[src/rtl/gpio_pkg.sv]
// Shared widths and vector types for the gpio input-conditioning slice.
package gpio_pkg;

   localparam int unsigned NumGpio      = 32;
   localparam int unsigned GpioCntWidth = 16;

   typedef logic [NumGpio-1:0]      gpio_vec_t;
   typedef logic [GpioCntWidth-1:0] gpio_cnt_t;

endpackage

[src/rtl/gpio_debounce.sv]
// Per-pin two-flop synchroniser followed by an optional saturating debounce counter.
// stable_d_o exposes the next stable level so edge detection lines up with stable_o.
module gpio_debounce
   import gpio_pkg::*;
#(
   parameter int unsigned CntWidth = GpioCntWidth
) (
   input  logic                clk_i,
   input  logic                rst_ni,
   input  logic                pin_i,
   input  logic                en_i,
   input  logic [CntWidth-1:0] limit_i,
   output logic                stable_o,
   output logic                stable_d_o
);

   logic                s1_q, s2_q;
   logic                stable_q, stable_d;
   logic [CntWidth-1:0] cnt_q, cnt_d;
   logic [CntWidth-1:0] limit_eff;
   logic [CntWidth:0]   cnt_inc;

   always_ff @(posedge clk_i or negedge rst_ni) begin
      if (!rst_ni) begin
         s1_q     <= 1'b0;
         s2_q     <= 1'b0;
         stable_q <= 1'b0;
         cnt_q    <= '0;
      end else begin
         s1_q     <= pin_i;
         s2_q     <= s1_q;
         stable_q <= stable_d;
         cnt_q    <= cnt_d;
      end
   end

   // A limit of 0 behaves as 1; the increment is one bit wider so the compare cannot wrap.
   always_comb begin
      limit_eff  = (limit_i == '0) ? CntWidth'(1) : limit_i;
      cnt_inc    = {1'b0, cnt_q} + (CntWidth + 1)'(1);
      stable_d   = stable_q;
      cnt_d      = '0;
      if (!en_i) begin
         stable_d = s2_q;
      end else if (s2_q != stable_q) begin
         if (cnt_inc >= {1'b0, limit_eff}) begin
            stable_d = s2_q;
         end else begin
            cnt_d = (&cnt_q) ? cnt_q : cnt_inc[CntWidth-1:0];
         end
      end
   end

   assign stable_o   = stable_q;
   assign stable_d_o = stable_d;

endmodule

[src/rtl/gpio_in_cond.sv]
// GPIO input conditioning: per-pin sync/debounce, edge detect, W1C pending bits and a level
// interrupt that is the OR of all pending bits.
module gpio_in_cond
   import gpio_pkg::*;
#(
   parameter int unsigned NumPins  = NumGpio,
   parameter int unsigned CntWidth = GpioCntWidth
) (
   input  logic                clk_i,
   input  logic                rst_ni,
   input  logic [NumPins-1:0]  pin_i,
   input  logic [NumPins-1:0]  db_en_i,
   input  logic [CntWidth-1:0] db_limit_i,
   input  logic [NumPins-1:0]  rise_en_i,
   input  logic [NumPins-1:0]  fall_en_i,
   input  logic [NumPins-1:0]  clear_i,
   output logic [NumPins-1:0]  in_o,
   output logic [NumPins-1:0]  pending_o,
   output logic                intr_o
);

   logic [NumPins-1:0] stable_q, stable_d;
   logic [NumPins-1:0] rise, fall;
   logic [NumPins-1:0] pending_q, pending_d;

   for (genvar i = 0; i < NumPins; i++) begin : gen_pin
      gpio_debounce #(
         .CntWidth (CntWidth)
      ) u_debounce (
         .clk_i      (clk_i),
         .rst_ni     (rst_ni),
         .pin_i      (pin_i[i]),
         .en_i       (db_en_i[i]),
         .limit_i    (db_limit_i),
         .stable_o   (stable_q[i]),
         .stable_d_o (stable_d[i])
      );
   end

   // Edges come from the next-state value so pending sets on the same edge in_o changes.
   always_comb begin
      rise      = ~stable_q & stable_d;
      fall      = stable_q & ~stable_d;
      pending_d = (pending_q & ~clear_i) | (rise & rise_en_i) | (fall & fall_en_i);
   end

   always_ff @(posedge clk_i or negedge rst_ni) begin
      if (!rst_ni) begin
         pending_q <= '0;
      end else begin
         pending_q <= pending_d;
      end
   end

   assign in_o      = stable_q;
   assign pending_o = pending_q;
   assign intr_o    = |pending_q;

endmodule
[config.mk]
export PLATFORM = ihp-sg13g2
export DESIGN_NAME = gpio_in_cond
export DESIGN_NICKNAME = d
export VERILOG_FILES = /design/src/rtl/gpio_pkg.sv /design/src/rtl/gpio_debounce.sv /design/src/rtl/gpio_in_cond.sv
export SDC_FILE = /design/constraint.sdc
export NUM_CORES = 2
export LEC_CHECK = 0
export ABC_AREA = 1
export BUFFER_PORTS_ARGS = -buffer_cell sg13g2_buf_2
export CAP_MARGIN = 20
export CORE_ASPECT_RATIO = 1.5
export CORE_UTILIZATION = 60
export DETAILED_ROUTE_END_ITERATION = 8
export GPL_TIMING_DRIVEN = 0
export HOLD_SLACK_MARGIN = 0.05
export PLACE_DENSITY = 0.89
export SETUP_SLACK_MARGIN = 0.5
export SYNTH_ARGS = -nofsm -noshare
export SYNTH_HDL_FRONTEND = slang
export SYNTH_SLANG_ARGS = --single-unit
[constraint.sdc]
create_clock -name clk_i -period 6 [get_ports clk_i]
set_input_delay 1.5 -clock clk_i [delete_from_list [all_inputs] [get_ports clk_i]]
set_output_delay 1.5 -clock clk_i [all_outputs]
set_load 0.01 [all_outputs]
==> reports/metrics.yaml <==
outcome:
  outcome: "finished with violations"
  violations: "max-fanout violations"
floorplan:
  num_rows: 107
  start_util: 0.605
  dieArea_um2: 136000
  n_tap_cell: 0
  io_pins: 243
  dieHeight_um: 442
  design.core.area_um2: 110000
  fp.dieW_um: 307
placement:
  pre_cts_slack_ns: 1.28
  io_buffers: 227
  post-place-cells: 4929
  place_congestion: 0.526
  hpwl_mm: 125
  place_area_um2: 70200
clock_tree:
  cts_inserted_buffers: 97
  cts_root_buf: "buf_16"
  hold_buffers: 0
  postCtsSetupBuffers: 0
  clk_path_buf_depth: 3
  cts_tree: "built"
  clock_latency_ns: 0.33
  cts_resized: 0
  htreeDepth: 4
  clock-sinks: 640
  path_clk_slew_ns: 0.03
sta:
  hold_viol: 0
  max_slew_margin: 0.816
  whs_ns: 0.190
  rsz0062_at_grt: "no"
  finalMaxSlewViolations: 0
  drv_fanout: 1
  finalCritPeriodShare: 0.723
  layout_setup_ws_ns: 1.66
  fin_tns_setup_ns: 0
  min_period_ns: 4.34
  worst_pin_slew_ns: 0.461
  finClkSkew_ns: 0.00850
  max_freq_mhz: 231
  setup_violations: 0
layout:
  nets: 5206
  utilization: 0.680
  syn_to_final_growth_pct: 12.4
  design_area_um2: 74600
  diodes: 0
  stdcell_count: 5026
  drive_above_1_share: 0.143
synthesis:
  synthMuxAreaShare: 0
  syn_area_um2: 66400
  synth_compound_area_frac: 0.0871
  syn-instance-count: 4460
  synth-xor-area-share: 0.0969
  yosys_warnings: 1
  synth_top_cell_area_share: 0.472
  seq_area_frac_synth: 0.472
  synthTopCellsByArea: "dfrbpq_1 (47%), nand2_1 (8.2%), nor2_1 (7.2%)"
  ys_types: 30
  syn-num-nets: 4638
  syn_avg_cell_area_um2: 14.9
  yosysTopAreaCell: "dfrbpq_1"
  yosys_register_bits: 640
  yosys.area_share.simple: 0.249
  synth_comb_area_leader: "simple AND/OR/NAND/NOR gates"
power_and_ir_drop:
  combPwrFrac: 0.071
  p_int_mw: 8.50
  p_seq_frac: 0.577
  p_sw_frac: 0.173
  ir_worst_vdd_uv: 4290
  p_sw_mw: 1.78
  p_leak_nw: 2700
  powerDensity_nw_per_um2: 138
  p_clk_frac: 0.352
  p_total_mw: 10.3
grt:
  antenna_found_initial: 0
  grt_pass1_vias: 30500
  grt_usage: 0.148
  gr-total-overflow: 0
  grt_max_degree: 17
  grt_pass1_wl_mm: 232
routing:
  wl_per_cell_um: 31.4
  avgViaCountPerCell: 6.44
  drt-total-wl_mm: 158
  vias: 32400
  drt_iter0_markers: 2455
  drc: 0
  dr.pass1.iters: 6
  ant_nets: 0
run:
  cap_violations: 0
critical_path:
  worstSetupStartpointType: "input port"
  cp-end-kind: "flip-flop"
  crit_fanout: 8
  arrival_ns: 4.53
  worstRegToRegCells: 21
  slowest_stage: "buf_1"
  max_stage_delay_ns: 0.22
  crit_top_cell: "nand2_1"
  critical_path_required_ns: 6.20
  crit_type: "input port to flip-flop"
worst_hold_path:
  min_delay_path_depth: 0
  hold_class: "flip-flop to flip-flop"
[synthesized netlist by cell type]
cell      instances
a22oi_1         375
buf_2            16
or2_1             1
inv_2             5
and2_1            2
nor3_1            9
buf_1           126
nor2_2           34
buf_16            4
nor3_2           43
nor4_1            8
buf_4            55
nand4_1           3
xor2_1          202
nand3_1         120
nand2b_2          2
xnor2_1         241
o21ai_1         137
nand2_2         105
nand2b_1         51
nand2_1         746
a21oi_1          52
inv_1           582
dfrbpq_1        640
nand3b_1         34
nor2b_1          67
nor2b_2          87
and3_1           11
nor2_1          657
buf_8            45
[power groups by stage]
stage	logic [mW]	registers (mW)	clock network [mW]
floorplan	0.375	5.96	0
global placement	0.632	6.11	0
detailed placement	0.718	5.97	0
CTS	0.727	5.93	3.60
global route	0.789	5.94	3.74
finish	0.728	5.93	3.62
[worst max-delay path: cells and delay by family]
family | cells | cell delay, ns
AOI/OAI and AO/OA | 2 | 0.27
buffers and inverters | 8 | 1.26
and+or+nand+nor | 19 | 1.48
[cells by family after synthesis]
family	after synthesis
DFF	640
buffers and inverters	833
AOI/OAI and AO/OA	564
xor gates and xnor gates	443
and+or+nand+nor	1980
[per-layer routing]
layer   track usage  wire, um  part of all wire  up-vias
Metal1            -         -                 -    15700
Metal2        0.384     80100              0.51    14800
Metal5            0       217            0.0014        -
Metal4       0.0343     19300              0.12       21
Metal3        0.194     57900              0.37     1893
[area by class of cell]
| type | count | area, um2 |
|---|---|---|
| fill | 4997 | 35100 |
| clock buffer | 97 | 4400 |
| inverter | 587 | 3200 |
| multi-input combinational | 2987 | 28700 |
| sequential | 640 | 31400 |
| timing repair buffer | 469 | 3820 |
| buffer | 246 | 3100 |
[flip-flops by register name (all words and copies together), names as in the netlist]
name,cells
gen_pin.u_debounce.stable_o,32
pending_o,32
gen_pin.u_debounce.cnt_q,512
gen_pin.u_debounce.s1_q,32
gen_pin.u_debounce.s2_q,32
[layout by cell type, fill, tap and decap left out, types with 43 or more instances in the layout]
| master | Yosys | routed |
|---|---|---|
| nand2_1 | 746 | 746 |
| nor2_1 | 657 | 657 |
| dfrbpq_1 | 640 | 640 |
| inv_1 | 582 | 582 |
| a22oi_1 | 375 | 375 |
| buf_1 | 126 | 368 |
| buf_2 | 16 | 243 |
| xnor2_1 | 241 | 241 |
| xor2_1 | 202 | 202 |
| o21ai_1 | 137 | 137 |
| nand3_1 | 120 | 120 |
| nand2_2 | 105 | 105 |
| buf_16 | 4 | 101 |
| nor2b_2 | 87 | 87 |
| nor2b_1 | 67 | 67 |
| buf_4 | 55 | 55 |
| a21oi_1 | 52 | 52 |
| nand2b_1 | 51 | 51 |
| buf_8 | 45 | 45 |
| nor3_2 | 43 | 43 |
[final timing paths]
path                                                           from                                         end  slack (ns)
max                                                  db_limit_i[10]  gen_pin[10].u_debounce.cnt_q[12]$_DFF_PN0_        1.66
min                            gen_pin[2].u_debounce.s1_q$_DFF_PN0_        gen_pin[2].u_debounce.s2_q$_DFF_PN0_        0.19
max reg2reg                gen_pin[3].u_debounce.cnt_q[1]$_DFF_PN0_   gen_pin[3].u_debounce.cnt_q[11]$_DFF_PN0_        3.06
min reg2reg                    gen_pin[2].u_debounce.s1_q$_DFF_PN0_        gen_pin[2].u_debounce.s2_q$_DFF_PN0_        0.19
max in group asynchronous                                    rst_ni    gen_pin[9].u_debounce.cnt_q[5]$_DFF_PN0_        3.14
min in group asynchronous                                    rst_ni   gen_pin[4].u_debounce.cnt_q[11]$_DFF_PN0_        1.84
Note: power is estimated with default switching activity, not from simulation.
